===== config.mk =====
export PLATFORM = ihp-sg13g2
export DESIGN_NAME = wb_port_arbiter
export DESIGN_NICKNAME = d
export VERILOG_FILES = /design/src/rtl/wb_port_arbiter.sv
export SDC_FILE = /design/constraint.sdc
export NUM_CORES = 1
export LEC_CHECK = 0
export ABC_AREA = 1
export BUFFER_PORTS_ARGS = -buffer_cell sg13g2_buf_2
export CAP_MARGIN = 20
export CELL_PAD_IN_SITES_DETAIL_PLACEMENT = 1
export CELL_PAD_IN_SITES_GLOBAL_PLACEMENT = 1
export CORE_MARGIN = 20
export CORE_UTILIZATION = 35
export CTS_CLUSTER_SIZE = 7
export DETAILED_ROUTE_END_ITERATION = 12
export PLACE_DENSITY_LB_ADDON = 0.1
export RECOVER_POWER = 50
export REMOVE_ABC_BUFFERS = 1
export SETUP_SLACK_MARGIN = 0.05
export SYNTH_ARGS = -nofsm -noshare
export SYNTH_HDL_FRONTEND = slang
export SYNTH_SLANG_ARGS = --single-unit

===== constraint.sdc =====
create_clock -name clk_i -period 1.4 [get_ports clk_i]
set_clock_uncertainty 0.1 [all_clocks]
set_input_delay 0.07 -clock clk_i [delete_from_list [all_inputs] [get_ports clk_i]]
set_output_delay 0.07 -clock clk_i [all_outputs]
set_load 0.05 [all_outputs]

===== src/rtl/wb_port_arbiter.sv =====
// Register-file write-port arbiter: in-order writeback has priority, multi-cycle results queue in
// a small FIFO and drain into idle slots. Optional macro WB_BYPASS_EN lets mc results skip an empty FIFO.
module wb_port_arbiter #(
  parameter int unsigned XLEN         = 32,
  parameter int unsigned DEPTH        = 4,
  parameter int unsigned STARVE_LIMIT = 8
) (
  input  logic            clk_i,
  input  logic            rst_ni,
  input  logic            pipe_we_i,
  input  logic [4:0]      pipe_rd_i,
  input  logic [XLEN-1:0] pipe_data_i,
  input  logic            mc_valid_i,
  output logic            mc_ready_o,
  input  logic [4:0]      mc_rd_i,
  input  logic [XLEN-1:0] mc_data_i,
  output logic            rf_we_o,
  output logic [4:0]      rf_rd_o,
  output logic [XLEN-1:0] rf_wd_o,
  output logic            stall_req_o,
  input  logic [4:0]      chk_rd_i,
  output logic            chk_hit_o
);

  localparam int unsigned PtrW = $clog2(DEPTH);
  localparam int unsigned CntW = PtrW + 1;
  localparam int unsigned StW  = $clog2(STARVE_LIMIT + 1);
  localparam logic [CntW-1:0] Full    = CntW'(DEPTH);
  localparam logic [StW-1:0]  StLimit = StW'(STARVE_LIMIT);

  logic [4:0]      rd_mem_q   [DEPTH];
  logic [XLEN-1:0] data_mem_q [DEPTH];

  logic [PtrW-1:0] head_q, head_d, tail_q, tail_d;
  logic [CntW-1:0] count_q, count_d;
  logic [StW-1:0]  starve_q, starve_d;
  logic            rf_we_q, rf_we_d;
  logic [4:0]      rf_rd_q, rf_rd_d;
  logic [XLEN-1:0] rf_wd_q, rf_wd_d;

  logic pipe_req, not_full, not_empty, xfer, bypass, push, pop;

  always_comb begin
    pipe_req  = pipe_we_i && (pipe_rd_i != 5'd0);
    not_full  = (count_q != Full);
    not_empty = (count_q != '0);
    xfer      = mc_valid_i && not_full;
    pop       = !pipe_req && not_empty;
`ifdef WB_BYPASS_EN
    bypass    = xfer && !pipe_req && !not_empty && (mc_rd_i != 5'd0);
`else
    bypass    = 1'b0;
`endif
    // rd=0 results are accepted but dropped.
    push      = xfer && (mc_rd_i != 5'd0) && !bypass;
  end

  always_comb begin
    head_d  = head_q;
    tail_d  = tail_q;
    count_d = count_q;
    rf_we_d = 1'b0;
    rf_rd_d = rf_rd_q;
    rf_wd_d = rf_wd_q;

    if (pipe_req) begin
      rf_we_d = 1'b1;
      rf_rd_d = pipe_rd_i;
      rf_wd_d = pipe_data_i;
    end else if (pop) begin
      rf_we_d = 1'b1;
      rf_rd_d = rd_mem_q[head_q];
      rf_wd_d = data_mem_q[head_q];
    end else if (bypass) begin
      rf_we_d = 1'b1;
      rf_rd_d = mc_rd_i;
      rf_wd_d = mc_data_i;
    end

    if (pop)  head_d = head_q + 1'b1;
    if (push) tail_d = tail_q + 1'b1;

    unique case ({push, pop})
      2'b10:   count_d = count_q + 1'b1;
      2'b01:   count_d = count_q - 1'b1;
      default: count_d = count_q;
    endcase

    if (pop || !not_empty) begin
      starve_d = '0;
    end else if (starve_q != StLimit) begin
      starve_d = starve_q + 1'b1;
    end else begin
      starve_d = starve_q;
    end
  end

  always_ff @(posedge clk_i) begin
    if (!rst_ni) begin
      head_q   <= '0;
      tail_q   <= '0;
      count_q  <= '0;
      starve_q <= '0;
      rf_we_q  <= 1'b0;
      rf_rd_q  <= '0;
      rf_wd_q  <= '0;
    end else begin
      head_q   <= head_d;
      tail_q   <= tail_d;
      count_q  <= count_d;
      starve_q <= starve_d;
      rf_we_q  <= rf_we_d;
      rf_rd_q  <= rf_rd_d;
      rf_wd_q  <= rf_wd_d;
    end
  end

  // Storage needs no reset: validity is tracked by head/count alone.
  always_ff @(posedge clk_i) begin
    if (rst_ni && push) begin
      rd_mem_q[tail_q]   <= mc_rd_i;
      data_mem_q[tail_q] <= mc_data_i;
    end
  end

  always_comb begin
    logic [PtrW-1:0] off;
    off       = '0;
    chk_hit_o = 1'b0;
    for (int unsigned j = 0; j < DEPTH; j++) begin
      off = PtrW'(j) - head_q;
      if (({1'b0, off} < count_q) && (rd_mem_q[j] == chk_rd_i)) chk_hit_o = 1'b1;
    end
    if (chk_rd_i == 5'd0) chk_hit_o = 1'b0;
  end

  assign mc_ready_o  = not_full || !rst_ni;
  assign stall_req_o = (starve_q == StLimit);
  assign rf_we_o     = rf_we_q;
  assign rf_rd_o     = rf_rd_q;
  assign rf_wd_o     = rf_wd_q;

endmodule


== Word-level counts from Yosys, hierarchy flattened ==
Memories as Yosys holds them, arrays and structs flattened. A register that Yosys moved wholly into a read port is not among the register bits.
Cells that the tools add are included.

* Add/subtract/negate cells: 9
* Eq/ne operators: 9
* Mux-type cells: 18
* Reductions and logical operators: 21
* Order comparisons: 4
* Bitwise logic cells: 1

{| class="wikitable"
|+ Operators by type and width
! cell !! count
|-
| 32-bit two-way mux || 2
|-
| 5-bit == test || 4
|-
| 2-bit by 3-bit < comparator with 1-bit output || 4
|-
| 5-bit two-way mux || 2
|-
| 5-bit nonzero test || 2
|-
| 1-bit logical AND || 9
|-
| 1-bit two-way mux || 9
|-
| 2-bit two-way mux || 4
|-
| 3-bit one-hot mux with 2 select lines || 1
|-
| 5-bit zero test || 1
|-
| 2-bit by 1-bit adder with 2-bit output (second input constant) || 2
|-
| 4-bit by 1-bit adder with 4-bit output (second input constant) || 1
|-
| 4-bit == test (second input constant) || 1
|-
| 4-bit inequality test (second input constant) || 1
|-
| 2-bit nonzero test || 2
|-
| 1-bit by 2-bit subtractor with 2-bit output (first input constant) || 2
|-
| 2-bit subtractor (first input constant) || 2
|-
| 3-bit by 1-bit adder with 3-bit output (second input constant) || 1
|-
| 1-bit zero test || 3
|-
| 3-bit inequality test (second input constant) || 1
|-
| 3-bit nonzero test || 1
|-
| 3-bit by 1-bit subtractor with 3-bit output (second input constant) || 1
|-
| 2-bit by 1-bit == test with 1-bit output (second input constant) || 1
|-
| 2-bit == test (second input constant) || 1
|-
| other kinds (3) || 4
|}

* Output and inout port bits: 41
* Input port bits: 83
* Memories: 2
* Register bits after elaboration: 49
* Word-level logic and storage cells: 71
* RAM bits: 148

{| class="wikitable"
|+ Memories
! name !! words !! bits a word !! rd ports !! clocked after Yosys merged registers in !! write ports !! line !! source
|-
| data_mem_q || 4 || 32 || 1 || 1 || 1 || 32 || <nowiki>logic [XLEN-1:0] data_mem_q [DEPTH];</nowiki>
|-
| rd_mem_q || 4 || 5 || 5 || 1 || 1 || 31 || <nowiki>logic [4:0] rd_mem_q [DEPTH];</nowiki>
|}

== Logic depth before layout (Yosys ltp) ==
Gate-level depths: netlist of the first run.

* Depth in word-level cells: 8
* Gate-level depth with buffers: 11

== Least setup slack after synthesis of the first run ==
Ideal clock, no wire load.

* Kind: register to register
* From: register count_q[0]
* To: memory data_mem_q[1][10]
* Path slack: 227 ps
* Library setup time: 126 ps
* Cell stages (with the launch flop): 11
* Arrival: 946 ps
* Cells stage by stage: dfrbpq_1 buf_8 nor2_2 nand2_2 nand2_2 nand2b_2 nor3_2 nand2_2 buf_4 buf_8 o21ai_1

* Longest elaborated chain between the ends: 6

{| class="wikitable"
|+ Ends and longest elaborated chain
! item !! line !! source
|-
| from (decl) || 35 || <nowiki>logic [CntW-1:0] count_q, count_d;</nowiki>
|-
| from (signal assigned) || 110 || <nowiki>count_q <= count_d;</nowiki>
|-
| 3-bit inequality test || 45 || <nowiki>not_full = (count_q != Full);</nowiki>
|-
| 1-bit logical AND || 47 || <nowiki>xfer = mc_valid_i && not_full;</nowiki>
|-
| 1-bit logical AND || 55 || <nowiki>push = xfer && (mc_rd_i != 5'd0) && !bypass;</nowiki>
|-
| 1-bit logical AND || 120 || <nowiki>if (rst_ni && push) begin</nowiki>
|-
| 1-bit two-way mux || 120 ||
|-
| 1-bit two-way mux (not written as such) || 122 || <nowiki>data_mem_q[tail_q] <= mc_data_i;</nowiki>
|-
| to (decl) || 32 ||
|}

No other way between the ends.

== Worst setup path after layout of the first run ==
* From: register count_q[1]
* To: output chk_hit_o

* Longest elaborated chain between the ends: 7
* Elaborated cells on any way between the ends: 13

{| class="wikitable"
|+ Ends and longest elaborated chain
! item !! line !! source
|-
| 2-bit by 3-bit < comparator with 1-bit output || 132 || <nowiki>if (({1'b0, off} < count_q) && (rd_mem_q[j] == chk_rd_i)) chk_hit_o = 1'b1;</nowiki>
|-
| 1-bit logical AND || 132 ||
|-
| 1-bit two-way mux (3 in series) || 132 ||
|-
| 1-bit two-way mux (*) || 132 ||
|-
| 1-bit two-way mux (*) || 134 || <nowiki>if (chk_rd_i == 5'd0) chk_hit_o = 1'b0;</nowiki>
|-
| to (decl) || 22 || <nowiki>output logic chk_hit_o</nowiki>
|}

Mark *: on every way between the ends. The rest lies on a longest branch, timed or not.

==> summary.txt, run 1 <==
Run status
  • Status: complete, but fails checks
  • Failing checks: max-fanout violations, negative setup slack

CTS
  • H-tree levels: 5
  • CTS Root Cell: buf_8
  • Clock Latency Late Sink: 0.38 ns
  • Inserted Clock Buffers: 49
  • Clock Pin Slew Worst Setup and Hold Paths: 0.03 ns
  • # clock sinks: 199
  • CTS tree: built
  • CTS max path bufs: 3

Worst setup path
  • Worst Path Max Fanout: 6
  • Critical-path cell list: buf_8 > nand2_2 > inv_4 > a21oi_2 > o21ai_1 > nand3_1 > nand2_1 > nor2_2 > nor2_2 > buf_8
  • Critical path data required time: 1.23 ns
  • Critical setup path kind: reg2out
  • CP peak stage delay: 0.20 ns
  • Element type at the critical path start: flop
  • CP endpoint kind: output port
  • Slowest CP cell: dfrbpq_2
  • Crit path arrival time: 1.24 ns

Logic synthesis
  • Ranking of synthesized cells by area: dfrbpq_1, o21ai_1, nand2_1
  • Yosys top cell area share: 0.543
  • Post-synthesis area per instance: 15.6 um2
  • Most used DFF post-synth: dfrbpq_1
  • Yosys warning count: 1
  • Seq/Total Area, Yosys: 0.543
  • Post-Syn Instances: 1152
  • Area leader, netlist: dfrbpq_1
  • Cell variety after synth: 27
  • #FFs+latches synth: 199
  • Synth top cells by count: o21ai_1, dfrbpq_1, nand2_1
  • Mapped cell area: 0.0179 mm2
  • Top-count cell post-synth: o21ai_1

Layout
  • Post-layout nets: 1763
  • Ant. Diodes: 0
  • Area Growth Syn to Fin: 35.1%
  • Multi-input gate area: 0.00674 mm2
  • Fill cells: 3503
  • Flip-flop and latch area: 0.00976 mm2
  • Share of layout cells above drive strength 1: 0.145

Floorplanning
  • Well-Tap Cells: 0
  • Core box area: 0.0504 mm2
  • Die height: 266 um
  • Initial Utilization: 0.356
  • Floorplan die width: 266 um
  • Die Area: 0.0710 mm2
  • Row count: 59
  • IO Count: 124

Timing
  • Count of final setup violators: 1
  • Crit path time final: 1.41 ns
  • RSZ-0062 raised after global routing: true
  • Final slew viol count: 0
  • Max-fanout violation count: 1
  • Fin crit share: 1.01
  • Highest Clock Rate: 0.707 GHz
  • Worst Max-Slew Pin Slew: 0.249 ns
  • Hold Vio Cnt, Final: 0
  • Final worst setup slack: -0.0145 ns
  • Final setup TNS: -0.0145 ns
  • Rel. slew slack: 0.901

Drt
  • Drt drc: 0
  • Via-to-Cell Ratio: 5.19
  • WL Metal3: 18.2 mm
  • Routed WL per cell: 24.2 um
  • Routed WL: 40.8 mm
  • First-pass detailed-route iteration total: 4
  • Metal4 Wirelength: 166 um
  • Vias: 8746
  • Wl on Metal2: 22.4 mm
  • 1st-iter DRT viols: 268
  • ANT nets after route: 0

Pwr
  • Power Density: 782 mW/mm2
  • Tot Pwr: 0.0190 W
  • Leak Pwr: 1640 nW
  • VDD IR max: 14700 uV

Flow run
  • Max cap viols: 0

GRT
  • Total Routing Usage GR: 0.0763
  • Vias in the first global route: 9787
  • Largest net degree at the start of global routing: 17
  • First-pass GRT wire length: 64.5 mm
  • Initial antenna violation count: 0
  • GRT overflow: 0

Hold path
  • Worst hold path type: in2reg

Place
  • Port Buffers: 123
  • Routability cong.: 0.521
  • DP HPWL: 31.1 mm
## report_power, final
group | switching, W | internal [W]
Combinational | 0.00220 | 0.00150
Clock | 0.00181 | 0.00341
Sequential | 0.000505 | 0.00954
## cells by family (layout without fill, tap and decap cells)
family	after synthesis	count (layout)	share of synthesized area
XOR/XNOR	21	21	0.0170
AND/OR/NAND/NOR	396	396	0.176
other	1	199	0.000404
buffers and inverters	180	515	0.0828
flip-flops	199	199	0.543
AO/OA/AOI/OAI	355	355	0.180
## worst max-delay path, delay by kind of cell, from the launching register on
kind / cells / cell delay, ns
flip-flops: 1 / 0.20
AND/OR/NAND/NOR: 5 / 0.34
buffers and inverters: 3 / 0.21
AO/OA/AOI/OAI: 2 / 0.11
## state kept, by name, indices dropped and copies added, names as in the netlist, named ones only
signal / count
head_q: 2
data_mem_q: 128
tail_q: 2
starve_q: 4
count_q: 3
rd_mem_q: 20
rf_wd_o: 32
rf_we_o: 1
rf_rd_o: 5
## repair_timing
action,CTS,global route
setup endpoints to repair,25,123
gates resized for setup,27,79
endpoints found under the hold margin,192,0
gates cloned,0,0
setup buffers,6,14
hold buffers,76,0
pin swaps,4,15
## placed cells by master, fill, tap and decap left out, types with 3 or more instances in the layout
cell,count
nand2_1,169
xor2_1,17
nor4_1,3
nor2_1,86
dfrbpq_2,5
dlygate4sd3_1,76
nand2_2,5
and2_1,34
a21oi_1,45
inv_4,3
a21oi_2,4
buf_1,120
xnor2_1,4
buf_16,20
nand3_1,9
buf_2,116
nor3_2,3
o21ai_1,303
nor2_2,5
tiehi,199
buf_4,29
buf_8,53
dfrbpq_1,194
nor2b_1,38
nor3_1,40
inv_1,97
## metrics by stage
stage | instances | worst slack, ns | utilization | hold WS (ns) | instance area (um2)
global placement | 1533 | 0.0266 | 0.414 | 0.163 | 20900
detailed placement | 1533 | -0.0189 | 0.414 | 0.168 | 20900
finish | 1685 | -0.0145 | 0.481 | 0.0424 | 24300
CTS | 1671 | -0.0342 | 0.473 | 0.0415 | 23800
floorplan | 1264 | -1.59 | - | 0.0558 | 18400
global route | 1685 | -0.124 | 0.481 | 0.0482 | 24300
## metal layers
layer / share of wire / track usage / vias up
Metal5: 0 / 0 / -
Metal4: 0.0041 / 0 / 0
Metal2: 0.55 / 0.188 / 3921
Metal3: 0.45 / 0.124 / 39
Metal1: - / - / 4786
## path summary, 6_finish.rpt
kind,from,to,slack [ns],cells past startpoint
min reg2reg,starve_q[0],starve_q[0],0.18,1
min,mc_valid_i,tail_q[0],0.04,5
max reg2reg,count_q[0],data_mem_q[1][7],0,10
max,count_q[1],chk_hit_o,-0.01,10
## layout make-up
type | count | area share
clock buffers | 49 | 0.0620
repair buffers | 365 | 0.175
inverters | 94 | 0.0218
tie cells | 199 | 0.0596
clock inverters | 7 | 0.00157
multi-input cells | 772 | 0.278
flip-flops and latches | 199 | 0.402
(Power assumes the default switching activity.)
==> run 2, diff against run 1 <==
- CAP_MARGIN: 20 -> default
- CORE_MARGIN: 20 -> 25
==> run 2 against run 1 <==
  * Worst hold slack better by 0.034 ns
  * Sequential power hardly changed
  * Power is 0.32% higher
  * Critical endpoint is now count_q[2]
  * First-iteration DRC count is 14% higher
  * Sequential share of layout area is 0.11 points lower
  * Design area is 0.33% higher
  * Global-route usage is 0.32 points lower
  * The run still ends with max-fanout violations, negative setup slack unresolved
  * Critical path type is now reg2reg
  * Critical path depth is 6 higher
==> summary.txt, run 2 (same netlist as run 1, synthesis figures left out) <==
Timing
  • Crit path time final: 1.46 ns (+0.0445 ns)
  • Max-fanout violation count: 1 (unchanged)
  • Count of final setup violators: 2 (+1)
  • Final worst setup slack: -0.0590 ns (-0.0445 ns)
  • RSZ-0062 raised after global routing: true
  • Final slew viol count: 0 (unchanged)
  • Fin crit share: 1.04 (+0.0318)
  • Hold WS: 0.0768 ns (+0.0344 ns)
  • Final setup TNS: -0.104 ns (-0.0895 ns)
  • Rel. slew slack: 0.895 (-0.00574)
  • Hold Vio Cnt, Final: 0 (unchanged)
  • Worst Max-Slew Pin Slew: 0.264 ns (+0.0144 ns)
  • Highest Clock Rate: 0.685 GHz (-3.0%)

Layout
  • Biggest register: data_mem_q
  • Max reg flops: 128 (unchanged)
  • Most common cell after layout, fill and taps aside: o21ai_1
  • Area Growth Syn to Fin: 35.6%
  • Share of layout cells above drive strength 1: 0.160 (+0.0148)
  • Post-Route Utilization: 0.484 (+0.00261)
  • Post-layout nets: 1770 (+0.40%)
  • Ant. Diodes: 0 (unchanged)
  • Commonest cells after routing, fill and taps aside: o21ai_1, tiehi, dfrbpq_1

Place
  • Setup WS pre-CTS: 0.0165 ns (+0.0354 ns)
  • Routability cong.: 0.506 (-3.0%)
  • Port Buffers: 123 (unchanged)
  • DP HPWL: 32.2 mm (+3.5%)

CTS
  • CTS Root Cell: buf_8
  • CTS tree: built
  • H-tree levels: 5 (unchanged)
  • Inserted Clock Buffers: 49 (unchanged)
  • CTS max path bufs: 3 (unchanged)
  • Clock Pin Slew Worst Setup and Hold Paths: 0.03 ns (about the same)
  • Clock Latency Late Sink: 0.37 ns (about the same)
  • # clock sinks: 199 (unchanged)

Floorplanning
  • Well-Tap Cells: 0 (unchanged)
  • Die Area: 0.0764 mm2 (+7.6%)
  • IO Count: 124 (unchanged)
  • Core box area: 0.0503 mm2 (-0.21%)
  • Die height: 276 um (+3.8%)
  • Floorplan die width: 276 um (+3.8%)
  • Initial Utilization: 0.357 (+0.000757)
  • Row count: 59 (unchanged)

GRT
  • GRT overflow: 0 (unchanged)
  • Vias in the first global route: 9627 (-1.6%)
  • Largest net degree at the start of global routing: 17 (unchanged)
  • Total Routing Usage GR: 0.0731 (-0.00318)
  • First-pass GRT wire length: 65.8 mm (+2.0%)
  • Initial antenna violation count: 1 (+1)

Drt
  • Metal4 Wirelength: 181 um (+9.0%)
  • Via-to-Cell Ratio: 5.16 (-0.63%)
  • Vias: 8727 (-0.22%)
  • First-pass detailed-route iteration total: 4 (unchanged)
  • WL Metal3: 18.2 mm (about the same)
  • ANT nets after route: 0 (unchanged)
  • 1st-iter DRT viols: 305 (+14%)
  • Routed WL per cell: 25.2 um (+4.0%)
  • Drt drc: 0 (unchanged)
  • Wl on Metal2: 24.2 mm (+7.9%)
  • Routed WL: 42.6 mm (+4.4%)

Flow run
  • Max cap viols: 0 (unchanged)

Worst setup path
  • CP endpoint kind: flop
  • Element type at the critical path start: flop
  • Critical setup path kind: reg2reg
  • Reg2reg setup slack: -0.06 ns (-0.06 ns)
  • Crit path arrival time: 1.61 ns (+0.37 ns)
  • Worst Path Max Fanout: 5 (-1)
  • Beginning of the critical path: count_q[1]
  • Worst R2R Path Depth: 16 (+6)
  • Setup crit end: count_q[2]
  • Worst r2r src: count_q[1]
  • Reg-to-Reg End: count_q[2]
  • Critical path data required time: 1.55 ns (+0.32 ns)

Pwr
  • Leak Pwr: 1620 nW (-1.1%)
  • VDD IR max: 12400 uV (-15%)
  • Power Density: 782 mW/mm2 (about the same)

Run status
  • Failing checks: max-fanout violations, negative setup slack
  • Status: complete, but fails checks

Hold path
  • Worst hold path type: in2reg
-- run 2: changes by cell type in the layout (fill, tap and decap cells not counted), moves of 2 or more --
cell,previous run,this run
buf_1,120,111
buf_2,116,125
buf_4,29,38
nand2_1,169,165
nand2_2,5,9
buf_16,20,17
dfrbpq_1,194,191
dfrbpq_2,5,8
nor2_1,86,88
nor2_2,5,3
nor3_1,40,38
nor3_2,3,5
-- run 2: how the worst min path moves through the flow --
stage | start | endpoint | slack, ns | depth (start not counted)
2_1_floorplan | rst_ni | count_q[1] | 0.06 | 2
3_3_place_gp | starve_q[0] | starve_q[0] | 0.17 | 1
3_5_place_dp | starve_q[0] | starve_q[0] | 0.17 | 1
4_1_cts | mc_valid_i | tail_q[0] | 0.008 | 5
5_1_grt | mc_valid_i | tail_q[0] | 0.06 | 5
6_report | mc_valid_i | tail_q[0] | 0.08 | 5
-- run 2: area by class of cell --
| class | instances | area (um2) |
|---|---|---|
| multi-input combinational | 772 | 6780 |
| tie | 199 | 1440 |
| clock inverter | 7 | 38.1 |
| sequential | 199 | 9760 |
| clock buffer | 49 | 1500 |
| fill | 3530 | 26000 |
| inverter | 94 | 526 |
| timing repair buffer | 372 | 4270 |
-- run 2: worst max-delay path, stage by stage (launching register included) --
cell and delay [ns]:
dfrbpq_2 0.19, buf_8 0.08, nand2_2 0.05, inv_4 0.04
buf_2 0.07, buf_2 0.07, buf_1 0.06, buf_1 0.06
buf_1 0.06, buf_1 0.06, buf_1 0.06, buf_1 0.07
buf_1 0.06, buf_1 0.06, a22oi_1 0.11, nor2_1 0.07
nor2_1 0.06
-- run 2: routing by layer --
layer / track usage / up-vias / share of wire
Metal2: 0.183 / 3894 / 0.57
Metal3: 0.116 / 35 / 0.43
Metal4: 0 / 0 / 0.0042
Metal1: - / 4798 / -
Metal5: 0 / - / 0
-- run 2: power breakdown --
part           total, W  internal [W]  switching (W)
sequential       0.0101       0.00955       0.000517
combinational   0.00376       0.00151        0.00225
clock           0.00520       0.00341        0.00179
total            0.0190        0.0145        0.00456
-- run 2: stage by stage --
step	instance area (um2)	cells	power (W)
2_1_floorplan	18400	1264	0.0122
3_3_place_gp	21100	1531	0.0135
3_5_place_dp	21100	1531	0.0136
4_1_cts	24100	1678	0.0191
5_1_grt	24300	1692	0.0200
6_report	24300	1692	0.0190
-- run 2: what timing repair did --
action,CTS,global route
hold buffers,75,1
pin swaps,9,25
endpoints found under the hold margin,193,2
endpoints found under the setup margin,19,172
resized for setup,24,49
setup buffers,16,15
==> run 3, diff against run 2 <==
- GPL_TIMING_DRIVEN: default -> 0
==> run 3 against run 2 <==
  * The run still ends with max-fanout violations, negative setup slack unresolved
  * Setup slack got worse by 0.034 ns
  * Wire length increased by 12%
  * Sequential share of layout area decreased by 4.0 points
  * Combinational power increased by 25%
  * Die area unchanged
  * Power increased by 5.2%
  * Sequential power about the same
  * Global-route usage increased by 0.47 points
  * Register-to-register slack got worse by 0.03 ns
  * Count of clock-buffer cells in the layout unchanged
==> summary.txt, run 3 (same netlist as run 1, synthesis figures left out) <==
Floorplanning
  • Well-Tap Cells: 0 (unchanged)
  • Initial Utilization: 0.357 (unchanged)
  • IO Count: 124 (unchanged)
  • Core box area: 0.0503 mm2 (unchanged)
  • Floorplan die width: 276 um (unchanged)
  • Die Area: 0.0764 mm2 (unchanged)
  • Die height: 276 um (unchanged)
  • Row count: 59 (unchanged)

Worst setup path
  • CP endpoint kind: flop
  • Element type at the critical path start: flop
  • Worst R2R Path Depth: 11 (-5)
  • Crit path arrival time: 1.63 ns (+0.02 ns)
  • Critical path data required time: 1.54 ns (about the same)
  • Worst Path Max Fanout: 5 (unchanged)
  • Critical setup path kind: reg2reg

Hold path
  • Hold path depth: 4 (-1)
  • Worst hold path type: in2reg

GRT
  • Initial antenna violation count: 1 (unchanged)
  • Total Routing Usage GR: 0.0778 (+0.00469)
  • GRT overflow: 0 (unchanged)
  • Vias in the first global route: 9503 (-1.3%)
  • Largest net degree at the start of global routing: 17 (unchanged)
  • First-pass GRT wire length: 68.3 mm (+3.8%)

Drt
  • ANT nets after route: 0 (unchanged)
  • Wl on Metal2: 27.2 mm (+12%)
  • Routed WL: 47.7 mm (+12%)
  • Via-to-Cell Ratio: 5.35 (+3.8%)
  • Routed WL per cell: 27.9 um (+11%)
  • Metal4 Wirelength: 504 um (+180%)
  • Vias: 9134 (+4.7%)
  • Drt drc: 0 (unchanged)
  • 1st-iter DRT viols: 405 (+33%)
  • First-pass detailed-route iteration total: 4 (unchanged)
  • WL Metal3: 19.9 mm (+9.4%)

Timing
  • Max-fanout violation count: 1 (unchanged)
  • Worst Max-Slew Pin Slew: 0.263 ns (-0.000961 ns)
  • Highest Clock Rate: 0.670 GHz (-2.3%)
  • RSZ-0062 raised after global routing: true
  • Crit path time final: 1.49 ns (+0.0342 ns)
  • Final worst setup slack: -0.0932 ns (-0.0342 ns)
  • Count of final setup violators: 53 (+51)
  • Final slew viol count: 0 (unchanged)
  • Fin crit share: 1.07 (+0.0244)
  • Rel. slew slack: 0.895 (about the same)
  • Final setup TNS: -1.58 ns (-1.47 ns)
  • Hold Vio Cnt, Final: 0 (unchanged)

Run status
  • Failing checks: max-fanout violations, negative setup slack
  • Status: complete, but fails checks

Pwr
  • VDD IR max: 17600 uV (+41%)
  • Tot Pwr: 0.0200 W (+5.2%)
  • Leak Pwr: 1530 nW (-5.9%)
  • Power Density: 742 mW/mm2 (-5.2%)

CTS
  • CTS tree: built
  • Clock Pin Slew Worst Setup and Hold Paths: 0.03 ns (about the same)
  • H-tree levels: 5 (unchanged)
  • CTS Root Cell: buf_8
  • CTS max path bufs: 3 (unchanged)
  • Clock Latency Late Sink: 0.38 ns (about the same)
  • # clock sinks: 199 (unchanged)
  • Inserted Clock Buffers: 49 (unchanged)

Layout
  • Post-layout nets: 1784 (+0.79%)
  • Biggest register: data_mem_q
  • Max reg flops: 128 (unchanged)
  • Commonest cells after routing, fill and taps aside: o21ai_1, tiehi, dfrbpq_1
  • Ant. Diodes: 0 (unchanged)
  • Most common cell after layout, fill and taps aside: o21ai_1
  • Share of layout cells above drive strength 1: 0.219 (+0.0597)
  • Area Growth Syn to Fin: 50.5%

Place
  • Routability cong.: 0.503 (-0.47%)
  • Setup WS pre-CTS: -1.36 ns (-1.37 ns)
  • DP HPWL: 34.5 mm (+7.3%)
  • Port Buffers: 123 (unchanged)

Flow run
  • Max cap viols: 0 (unchanged)
run 3: final cells by class:
cell class / instances / area (um2)
fill: 3322 / 23300
clock inverter: 7 / 38.1
timing repair buffer: 386 / 6540
sequential: 199 / 9760
tie: 199 / 1440
multi-input combinational: 772 / 7160
inverter: 94 / 559
clock buffer: 49 / 1500
run 3: worst max-delay path, stage by stage (launching register included):
cell	delay, ns
dfrbpq_2	0.22
buf_2	0.09
nor2_2	0.04
nand2_2	0.04
nand2_2	0.06
a21oi_2	0.09
nand4_1	0.19
buf_4	0.17
buf_8	0.09
buf_16	0.08
buf_1	0.10
o21ai_1	0.10
run 3: where the power goes:
part	switching (W)	internal, W	total (W)
clock	0.00184	0.00341	0.00525
sequential	0.000516	0.00955	0.0101
combinational	0.00256	0.00215	0.00471
run 3: through the flow:
step	area [um2]	hold WS [ns]	cells	utilization
after floorplan	18400	0.0558	1264	-
after global placement	19500	0.170	1387	0.388
after detailed placement	20400	0.168	1505	0.405
after CTS	24200	0.00732	1651	0.480
after global routing	27000	0.0177	1706	0.537
final	27000	0.0254	1706	0.537
run 3: metal layers:
layer | vias to the layer above | track usage | share of wire
Metal5 | - | 0 | 0.00010
Metal3 | 95 | 0.122 | 0.42
Metal4 | 2 | 0 | 0.011
Metal1 | 4843 | - | -
Metal2 | 4194 | 0.197 | 0.57
run 3: repair_timing:
action	4_1_cts	5_1_grt
endpoints found under the setup margin	188	165
setup buffers	15	55
resized for setup	208	245
hold endpoints to repair	186	0
hold buffers	77	0
pin swaps	16	76
run 3: path summary, 6_finish.rpt:
kind          startpoint  slack, ns          endpoint
max           count_q[0]      -0.09  data_mem_q[3][2]
min               rst_ni       0.03        rf_wd_o[9]
max reg2reg   count_q[0]      -0.09  data_mem_q[3][2]
min reg2reg  starve_q[0]       0.18       starve_q[0]
